`config.mk`:
```
export PLATFORM = asap7
export DESIGN_NAME = xor_mlp_trainer
export DESIGN_NICKNAME = d
export VERILOG_FILES = /design/src/rtl/xor_mlp_trainer.sv
export SDC_FILE = /design/constraint.sdc
export NUM_CORES = 2
export LEC_CHECK = 0
export ABC_AREA = 0
export BUFFER_PORTS_ARGS = -buffer_cell BUFx2_ASAP7_75t_R
export CORE_UTILIZATION = 50
export CORNER = TC
export DETAILED_ROUTE_END_ITERATION = 7
export GPL_ROUTABILITY_DRIVEN = 0
export PLACE_DENSITY = 0.71
export RECOVER_POWER = 25
export SKIP_LAST_GASP = 1
export SLEW_MARGIN = 20
export SYNTH_ARGS = -nofsm -noshare
export SYNTH_HDL_FRONTEND = slang
export SYNTH_SLANG_ARGS = --single-unit
```
`constraint.sdc`:
```
# times in ps, capacitances in fF
create_clock -name clk -period 1810 [get_ports clk]
set_input_delay 362 -clock clk [delete_from_list [all_inputs] [get_ports clk]]
set_output_delay 362 -clock clk [all_outputs]
set_load 3 [all_outputs]
```
`src/rtl/xor_mlp_trainer.sv`:
```
// xor_mlp_trainer: 2-2-1 step-neuron network in sign-magnitude
// fixed point, with sample memory and perceptron-rule training.
module xor_mlp_trainer #(
  parameter int TAM        = 16,
  parameter int FRAC       = 12,
  parameter int N_SAMPLES  = 4,
  parameter int MAX_EPOCHS = 16,
  parameter int ETA_SHIFT  = 0,
  localparam int IW = (N_SAMPLES > 1) ? $clog2(N_SAMPLES) : 1,
  localparam int EW = $clog2(MAX_EPOCHS + 1)
) (
  input  logic                 clk,
  input  logic                 rst,
  input  logic                 start,
  input  logic                 mode,
  input  logic                 ld_en,
  input  logic [IW-1:0]        ld_idx,
  input  logic [TAM-1:0]       ld_x1,
  input  logic [TAM-1:0]       ld_x2,
  input  logic [TAM-1:0]       ld_dz1,
  input  logic [TAM-1:0]       ld_dz2,
  input  logic [TAM-1:0]       ld_d,
  input  logic                 w_wr_en,
  input  logic [3:0]           w_sel,
  input  logic [TAM-1:0]       w_wdata,
  output logic [TAM-1:0]       w_rdata,
  output logic                 busy,
  output logic                 done,
  output logic                 converged,
  output logic [EW-1:0]        epoch,
  output logic [N_SAMPLES-1:0] result
);

  localparam int MW = TAM - 1;
  localparam int SW = TAM + 2;
  localparam logic [MW-1:0] MAXM = '1;
  localparam logic [MW-1:0] ONE = MW'(1) << FRAC;
  localparam logic [TAM-1:0] BIAS1 = {1'b0, ONE};

  typedef enum logic [2:0] {
    S_IDLE, S_L1, S_L2, S_UPD, S_NEXT, S_CHECK, S_DONE
  } state_t;

  state_t state_q, state_d;

  logic [TAM-1:0] w_q [9];
  logic [TAM-1:0] x1_q [N_SAMPLES];
  logic [TAM-1:0] x2_q [N_SAMPLES];
  logic [TAM-1:0] dz1_q [N_SAMPLES];
  logic [TAM-1:0] dz2_q [N_SAMPLES];
  logic [TAM-1:0] d_q [N_SAMPLES];

  logic [IW-1:0]        i_q;
  logic                 mode_q;
  logic                 err_q;
  logic                 conv_q;
  logic [EW-1:0]        epoch_q;
  logic                 z1_q, z2_q, y_q;
  logic [N_SAMPLES-1:0] result_q;

  logic [TAM-1:0] cx1, cx2, cdz1, cdz2, cd;
  logic signed [SW-1:0] s1, s2, s3;
  logic z1_c, z2_c, y_c;
  logic e1nz, e2nz, e3nz;
  logic last;
  logic [EW-1:0] ep_inc;
  logic ep_max;

  // Magnitude product, truncated and saturated; sign is XOR.
  function automatic logic [TAM-1:0] sm_mul(
    input logic [TAM-1:0] a,
    input logic [TAM-1:0] b
  );
    logic [2*MW-1:0] p;
    logic [2*MW-1:0] m;
    p = {{MW{1'b0}}, a[MW-1:0]} * {{MW{1'b0}}, b[MW-1:0]};
    m = p >> FRAC;
    sm_mul = {a[TAM-1] ^ b[TAM-1],
              (|m[2*MW-1:MW]) ? MAXM : m[MW-1:0]};
  endfunction

  // Sign-magnitude to wide two's complement.
  function automatic logic signed [SW-1:0] sm2tc(
    input logic [TAM-1:0] a
  );
    logic signed [SW-1:0] v;
    v = signed'({3'b000, a[MW-1:0]});
    sm2tc = a[TAM-1] ? -v : v;
  endfunction

  // Saturating conversion back; zero always comes out as +0.
  function automatic logic [TAM-1:0] tc2sm(
    input logic signed [SW-1:0] s
  );
    logic signed [SW-1:0] lim;
    logic signed [SW-1:0] mag;
    lim = signed'({3'b000, MAXM});
    mag = -s;
    if (s > lim) tc2sm = {1'b0, MAXM};
    else if (s < -lim) tc2sm = {1'b1, MAXM};
    else if (s[SW-1]) tc2sm = {1'b1, mag[MW-1:0]};
    else tc2sm = {1'b0, s[MW-1:0]};
  endfunction

  function automatic logic signed [SW-1:0] nsum(
    input logic [TAM-1:0] bias,
    input logic [TAM-1:0] wa,
    input logic [TAM-1:0] a,
    input logic [TAM-1:0] wb,
    input logic [TAM-1:0] b
  );
    nsum = sm2tc(bias) + sm2tc(sm_mul(wa, a))
         + sm2tc(sm_mul(wb, b));
  endfunction

  function automatic logic pos(input logic signed [SW-1:0] s);
    pos = !s[SW-1] && (s != '0);
  endfunction

  function automatic logic cls(input logic [TAM-1:0] t);
    cls = !t[TAM-1] && (|t[MW-1:0]);
  endfunction

  function automatic logic [TAM-1:0] zval(input logic z);
    zval = z ? BIAS1 : '0;
  endfunction

  // w += e*(in>>eta); neg selects e = -1.
  function automatic logic [TAM-1:0] upd(
    input logic [TAM-1:0] w,
    input logic [TAM-1:0] in,
    input logic           neg
  );
    logic [TAM-1:0] dlt;
    dlt = {in[TAM-1] ^ neg, in[MW-1:0] >> ETA_SHIFT};
    upd = tc2sm(sm2tc(w) + sm2tc(dlt));
  endfunction

  // Select the current sample from memory.
  always_comb begin
    cx1  = '0;
    cx2  = '0;
    cdz1 = '0;
    cdz2 = '0;
    cd   = '0;
    for (int k = 0; k < N_SAMPLES; k++) begin
      if (i_q == IW'(k)) begin
        cx1  = x1_q[k];
        cx2  = x2_q[k];
        cdz1 = dz1_q[k];
        cdz2 = dz2_q[k];
        cd   = d_q[k];
      end
    end
  end

  assign s1 = nsum(w_q[0], w_q[1], cx1, w_q[2], cx2);
  assign s2 = nsum(w_q[3], w_q[4], cx1, w_q[5], cx2);
  assign s3 = nsum(w_q[6], w_q[7], zval(z1_q),
                   w_q[8], zval(z2_q));
  assign z1_c = pos(s1);
  assign z2_c = pos(s2);
  assign y_c  = pos(s3);

  // A neuron errs when its output differs from its target class.
  assign e1nz = cls(cdz1) != z1_q;
  assign e2nz = cls(cdz2) != z2_q;
  assign e3nz = cls(cd) != y_q;

  assign last   = i_q == IW'(N_SAMPLES - 1);
  assign ep_inc = epoch_q + EW'(1);
  assign ep_max = ep_inc == EW'(MAX_EPOCHS);

  // Combinational weight read port.
  always_comb begin
    w_rdata = '0;
    for (int k = 0; k < 9; k++) begin
      if (w_sel == 4'(k)) w_rdata = w_q[k];
    end
  end

  // Next-state logic.
  always_comb begin
    state_d = state_q;
    unique case (state_q)
      S_IDLE:  if (start) state_d = S_L1;
      S_L1:    state_d = S_L2;
      S_L2:    state_d = mode_q ? S_UPD : S_NEXT;
      S_UPD:   state_d = S_NEXT;
      S_NEXT: begin
        if (!last) state_d = S_L1;
        else state_d = mode_q ? S_CHECK : S_DONE;
      end
      S_CHECK: begin
        if (!err_q || ep_max) state_d = S_DONE;
        else state_d = S_L1;
      end
      S_DONE:  state_d = S_IDLE;
      default: state_d = S_IDLE;
    endcase
  end

  // State register.
  always_ff @(posedge clk) begin
    if (rst) state_q <= S_IDLE;
    else state_q <= state_d;
  end

  // Run control: sample index, epoch count, error and result.
  always_ff @(posedge clk) begin
    if (rst) begin
      mode_q   <= 1'b0;
      i_q      <= '0;
      err_q    <= 1'b0;
      conv_q   <= 1'b0;
      epoch_q  <= '0;
      z1_q     <= 1'b0;
      z2_q     <= 1'b0;
      y_q      <= 1'b0;
      result_q <= '0;
    end else begin
      unique case (state_q)
        S_IDLE: begin
          if (start) begin
            mode_q  <= mode;
            i_q     <= '0;
            err_q   <= 1'b0;
            conv_q  <= 1'b0;
            epoch_q <= '0;
          end
        end
        S_L1: begin
          z1_q <= z1_c;
          z2_q <= z2_c;
        end
        S_L2: begin
          y_q <= y_c;
          for (int k = 0; k < N_SAMPLES; k++) begin
            if (i_q == IW'(k)) result_q[k] <= y_c;
          end
        end
        S_UPD: begin
          if (e1nz || e2nz || e3nz) err_q <= 1'b1;
        end
        S_NEXT: begin
          i_q <= last ? '0 : i_q + IW'(1);
        end
        S_CHECK: begin
          epoch_q <= ep_inc;
          conv_q  <= !err_q;
          err_q   <= 1'b0;
          i_q     <= '0;
        end
        default: ;
      endcase
    end
  end

  // Weights: host writes in IDLE, perceptron updates in UPD.
  always_ff @(posedge clk) begin
    if (rst) begin
      for (int k = 0; k < 9; k++) w_q[k] <= '0;
    end else if (state_q == S_IDLE) begin
      for (int k = 0; k < 9; k++) begin
        if (w_wr_en && w_sel == 4'(k)) w_q[k] <= w_wdata;
      end
    end else if (state_q == S_UPD) begin
      if (e1nz) begin
        w_q[0] <= upd(w_q[0], BIAS1, z1_q);
        w_q[1] <= upd(w_q[1], cx1, z1_q);
        w_q[2] <= upd(w_q[2], cx2, z1_q);
      end
      if (e2nz) begin
        w_q[3] <= upd(w_q[3], BIAS1, z2_q);
        w_q[4] <= upd(w_q[4], cx1, z2_q);
        w_q[5] <= upd(w_q[5], cx2, z2_q);
      end
      if (e3nz) begin
        w_q[6] <= upd(w_q[6], BIAS1, y_q);
        w_q[7] <= upd(w_q[7], zval(z1_q), y_q);
        w_q[8] <= upd(w_q[8], zval(z2_q), y_q);
      end
    end
  end

  // Sample memory, writable only in IDLE.
  always_ff @(posedge clk) begin
    if (rst) begin
      for (int k = 0; k < N_SAMPLES; k++) begin
        x1_q[k]  <= '0;
        x2_q[k]  <= '0;
        dz1_q[k] <= '0;
        dz2_q[k] <= '0;
        d_q[k]   <= '0;
      end
    end else if (state_q == S_IDLE && ld_en) begin
      for (int k = 0; k < N_SAMPLES; k++) begin
        if (ld_idx == IW'(k)) begin
          x1_q[k]  <= ld_x1;
          x2_q[k]  <= ld_x2;
          dz1_q[k] <= ld_dz1;
          dz2_q[k] <= ld_dz2;
          d_q[k]   <= ld_d;
        end
      end
    end
  end

  assign busy      = !(state_q == S_IDLE || state_q == S_DONE);
  assign done      = state_q == S_DONE;
  assign converged = conv_q;
  assign epoch     = epoch_q;
  assign result    = result_q;

endmodule

```
==> impl_results.html <==
<table>
<tr><th>Metric</th><th>Value</th></tr>
<tr><th colspan="2">Synthesis</th></tr>
<tr><td>Netlist area before placement</td><td>around 950 um^2</td></tr>
<tr><td>Average cell area after synthesis</td><td>approximately 0.12 um^2</td></tr>
<tr><td>Post-synthesis instance total</td><td>between 8000 and 9000</td></tr>
<tr><td>Count of synthesis-stage warnings from yosys</td><td>1</td></tr>
<tr><td>Count of state elements after synthesis</td><td>484</td></tr>
<tr><td>Yosys top cell by area</td><td>FAx1_ASAP7_75t_R</td></tr>
<tr><td>Number of nets in the synthesized netlist</td><td>just over 9000</td></tr>
<tr><td>Yosys top cell area share</td><td>~16%</td></tr>
<tr><td>Distinct cell type count after synthesis</td><td>49</td></tr>
<tr><td>Async set-or-reset flop fraction in the synthesized netlist</td><td>0%</td></tr>
<tr><td>Most frequent cell after synthesis</td><td>INVx1_ASAP7_75t_R</td></tr>
<tr><td>Commonest cells post-synth</td><td>INVx1_ASAP7_75t_R (1396), NOR2x1_ASAP7_75t_R (960), FAx1_ASAP7_75t_R (747), XNOR2x2_ASAP7_75t_R (591), BUFx2_ASAP7_75t_R (487)</td></tr>
<tr><td>Commonest register cell after synthesis</td><td>DFFHQNx1_ASAP7_75t_R</td></tr>
<tr><td>Sequential-to-total area share from yosys stat</td><td>14.8%</td></tr>
<tr><td>Synth top area cells</td><td>FAx1_ASAP7_75t_R (16%), DFFHQNx1_ASAP7_75t_R (15%), XNOR2x2_ASAP7_75t_R (10%)</td></tr>
<tr><th colspan="2">Power</th></tr>
<tr><td>Pleak</td><td>between 900 and 1000 nW</td></tr>
<tr><td>Maximum vdd ir drop</td><td>roughly 2.1 mV</td></tr>
<tr><td>Post-route total power</td><td>~2.4 mW</td></tr>
<tr><td>Power density over cell area</td><td>around 2400 nW/um^2</td></tr>
<tr><th colspan="2">Route</th></tr>
<tr><td>Final wirelength</td><td>22700 um</td></tr>
<tr><td>Detailed-route DRC error count</td><td>0</td></tr>
<tr><td>Detailed router's first-iteration violation count</td><td>~1500</td></tr>
<tr><td>Routed via count</td><td>68100</td></tr>
<tr><td>Routed wire per std cell</td><td>2.67 um</td></tr>
<tr><td>Pre-antenna DRT Iters</td><td>5</td></tr>
<tr><td>Avg Vias per Cell</td><td>8.01</td></tr>
<tr><td>Remaining antenna violation count after routing</td><td>0</td></tr>
<tr><th colspan="2">Layout</th></tr>
<tr><td>Count of fill cells added during filler insertion</td><td>around 9500</td></tr>
<tr><td>Total Nets Final</td><td>between 8000 and 9000</td></tr>
<tr><td>Area Overhead vs Synth</td><td>2.44%</td></tr>
<tr><td>Antenna diode count</td><td>0</td></tr>
<tr><td>Area of all placed cells without fillers</td><td>976 um^2</td></tr>
<tr><td>Fraction of final layout cells sized beyond drive strength 1</td><td>between 30% and 40%</td></tr>
<tr><td>Register area</td><td>141 um^2</td></tr>
<tr><td>Final cell count without fillers</td><td>~8500</td></tr>
<tr><td>Multi-input logic area</td><td>713 um^2</td></tr>
<tr><th colspan="2">Worst setup path</th></tr>
<tr><td>Data arrival time of the worst path</td><td>~1800 ps</td></tr>
<tr><td>Slowest CP cell</td><td>FAx1_ASAP7_75t_R</td></tr>
<tr><td>Launch instance of the worst register-to-register path</td><td>i_q[0]</td></tr>
<tr><td>Type of the worst setup path</td><td>reg2reg</td></tr>
<tr><td>Worst Setup SP</td><td>i_q[0]</td></tr>
<tr><td>CP Capture Type</td><td>flop</td></tr>
<tr><td>Startpoint kind of the worst setup timing path</td><td>flop</td></tr>
<tr><td>Library cell appearing most often on the critical path</td><td>MAJx2_ASAP7_75t_R</td></tr>
<tr><td>Critical path's largest stage delay</td><td>90 ps</td></tr>
<tr><td>Maximum fanout along the worst path</td><td>between 40 and 50</td></tr>
<tr><td>Critical path required time</td><td>1895 ps</td></tr>
<tr><td>Logic depth of the worst register-to-register path</td><td>47</td></tr>
<tr><th colspan="2">STA</th></tr>
<tr><td>Setup TNS</td><td>0 ps</td></tr>
<tr><td>Clock Skews</td><td>~14 ps</td></tr>
<tr><td>Final number of max-transition violations</td><td>0</td></tr>
<tr><td>Worst max-slew margin expressed relative to the limit</td><td>roughly 20%</td></tr>
<tr><td>RSZ-0062 raised after global routing</td><td>yes</td></tr>
<tr><td>Fmax</td><td>568 MHz</td></tr>
<tr><td>Minimum clock period after layout</td><td>around 1800 ps</td></tr>
<tr><td>Setup Viol. Count Final</td><td>0</td></tr>
<tr><td>Transition time at the pin with the least slew margin</td><td>roughly 260 ps</td></tr>
<tr><td>Final hold viol count</td><td>0</td></tr>
<tr><td>Post-route clock period utilization</td><td>97.3%</td></tr>
<tr><th colspan="2">Global route</th></tr>
<tr><td>Largest net degree at the start of global routing</td><td>~110</td></tr>
<tr><td>Combined global-route utilization of all metal layers</td><td>between 10 and 15%</td></tr>
<tr><td>Wire length of the first global-routing pass</td><td>34400 um</td></tr>
<tr><td>Global-route M2 utilization</td><td>30.1%</td></tr>
<tr><td>Via count of the first global-routing pass</td><td>~62000</td></tr>
<tr><td>M3 Resource Use GR</td><td>between 20% and 30%</td></tr>
<tr><td>Overflow left after global routing</td><td>0</td></tr>
<tr><td>Global-route track usage on M4</td><td>between 3 and 4%</td></tr>
<tr><td>Layer carrying the most global-route usage</td><td>M2</td></tr>
<tr><th colspan="2">CTS</th></tr>
<tr><td>Clock latency at the later pin of the worst-skew pair</td><td>94 ps</td></tr>
<tr><td>Clock transition at the register clock pins on the worst setup and hold paths after CTS</td><td>about 18 ps</td></tr>
<tr><td>CTS tree</td><td>built</td></tr>
<tr><td>Clock sinks</td><td>between 400 and 500</td></tr>
<tr><td>Max clock buf depth</td><td>3</td></tr>
<tr><td>Number of clock buffers inserted by TritonCTS</td><td>27</td></tr>
<tr><td>Clock Tree Root</td><td>BUFx16f_ASAP7_75t_R</td></tr>
<tr><td>H-Tree Level Count</td><td>1</td></tr>
<tr><th colspan="2">Floorplanning</th></tr>
<tr><td>DIE HEIGHT</td><td>between 40 and 50 um</td></tr>
<tr><td>Horiz. Die Dim</td><td>between 40 and 50 um</td></tr>
<tr><td>Core box area</td><td>about 1900 um^2</td></tr>
<tr><td>I/O pins</td><td>roughly 140</td></tr>
<tr><td>Initial Util</td><td>about half</td></tr>
<tr><td>Die outline area</td><td>2080 um^2</td></tr>
<tr><td>Number of standard-cell rows in the floorplan</td><td>between 150 and 200</td></tr>
<tr><th colspan="2">Worst hold path</th></tr>
<tr><td>WHS Path Cells</td><td>1</td></tr>
<tr><td>Worst min path class</td><td>reg2reg</td></tr>
<tr><td>Startpoint of the lowest-slack hold path</td><td>w_q[0][54]</td></tr>
<tr><th colspan="2">Outcome</th></tr>
<tr><td>Result of the run</td><td>completed</td></tr>
<tr><th colspan="2">Place</th></tr>
<tr><td>Cells after DPL</td><td>about 8400</td></tr>
<tr><td>Placed Area</td><td>around 950 um^2</td></tr>
<tr><td>Final HPWL from detailed placement</td><td>around 18000 um</td></tr>
<tr><td>Number of port buffers</td><td>135</td></tr>
<tr><th colspan="2">Run</th></tr>
<tr><td>Max-capacitance violation count</td><td>0</td></tr>
</table>
[what timing repair did]
| action | 4_1_cts | 5_1_grt |
|---|---|---|
| pin swaps | 2 | 21 |
| hold buffers | 0 | 0 |
| endpoints found under the setup margin | 1 | 2 |
| resized for setup | 0 | 17 |
| setup buffers | 2 | 27 |
[path summary, 6_finish.rpt]
kind,slack (ps),end
hold reg to reg,61,w_q[0][54]
hold / removal,61,w_q[0][54]
setup reg to reg,49,z2_q
setup / recovery,49,z2_q
[sequential cells by signal (all words and copies together) (netlist names)]
name,count
err_q,1
i_q,2
dz2_q,64
w_q,144
result,4
z1_q,1
x1_q,64
dz1_q,64
z2_q,1
converged,1
state_q,3
d_q,64
mode_q,1
y_q,1
x2_q,64
epoch,5
[report_power, final]
| part | internal [mW] | total, mW | switching, mW |
|---|---|---|---|
| Sequential | 0.365 | 0.422 | 0.0567 |
| Combinational | 0.839 | 1.67 | 0.829 |
| Clock | 0.172 | 0.300 | 0.128 |
[through the flow]
step                      setup slack (ps)  hold slack, ps  util (%)
after floorplan                       9.73            57.5         -
after global placement                16.6            59.9      50.3
after detailed placement             -5.59            60.7      50.3
after CTS                             4.76            60.8      51.2
after global routing                 -7.02            63.2      51.5
final                                 49.4            60.8      51.5
[final cells by class]
type / instances / share of cell area (%)
Inverter: 1398 / 6.27
Timing Repair Buffer: 332 / 3.28
Sequential cell: 484 / 14.5
Multi-Input combinational cell: 5833 / 73.1
Tap cell: 403 / 1.20
Clock buffer: 33 / 1.35
Clock inverter: 16 / 0.360
[worst max-delay path, delay by kind of cell, from the launching register on]
family                   cells  cell delay (ps)
flip-flops                   1               85
buffers and inverters       10              246
AND/OR/NAND/NOR              7              240
AO/OA/AOI/OAI               10              317
adder cells (fa/ha/maj)     18              717
XOR/XNOR                     2               98
[routing by layer]
layer,up-vias,wire [um]
M1,24200,-
M2,38800,7770
M3,4810,11400
M4,306,3130
M5,12,432
M6,4,8
M7,-,6
[cell usage in the layout (no fill, tap or decap), types with 153 or more instances in the layout]
cell                     n
NOR2x1_ASAP7_75t_R     953
INVx1_ASAP7_75t_R     1396
AND3x1_ASAP7_75t_R     196
MAJx2_ASAP7_75t_R      176
XOR2x2_ASAP7_75t_R     231
XNOR2x2_ASAP7_75t_R    591
DFFHQNx1_ASAP7_75t_R   483
AO21x1_ASAP7_75t_R     483
OR3x1_ASAP7_75t_R      153
OR2x2_ASAP7_75t_R      217
NAND2x1_ASAP7_75t_R    242
OA21x2_ASAP7_75t_R     486
FAx1_ASAP7_75t_R       747
OAI21x1_ASAP7_75t_R    466
AND2x2_ASAP7_75t_R     245
[kinds of logic after synthesis]
| family | count (synthesis) | share of synthesized area, % |
|---|---|---|
| buf+inv | 1902 | 10.4 |
| xor+xnor | 843 | 14.2 |
| simple gates | 2213 | 20.9 |
| flops | 484 | 14.8 |
| compound gates | 1854 | 21.3 |
| fa+ha+maj | 923 | 18.4 |
No activity file was read; power rests on OpenSTA's default activity.
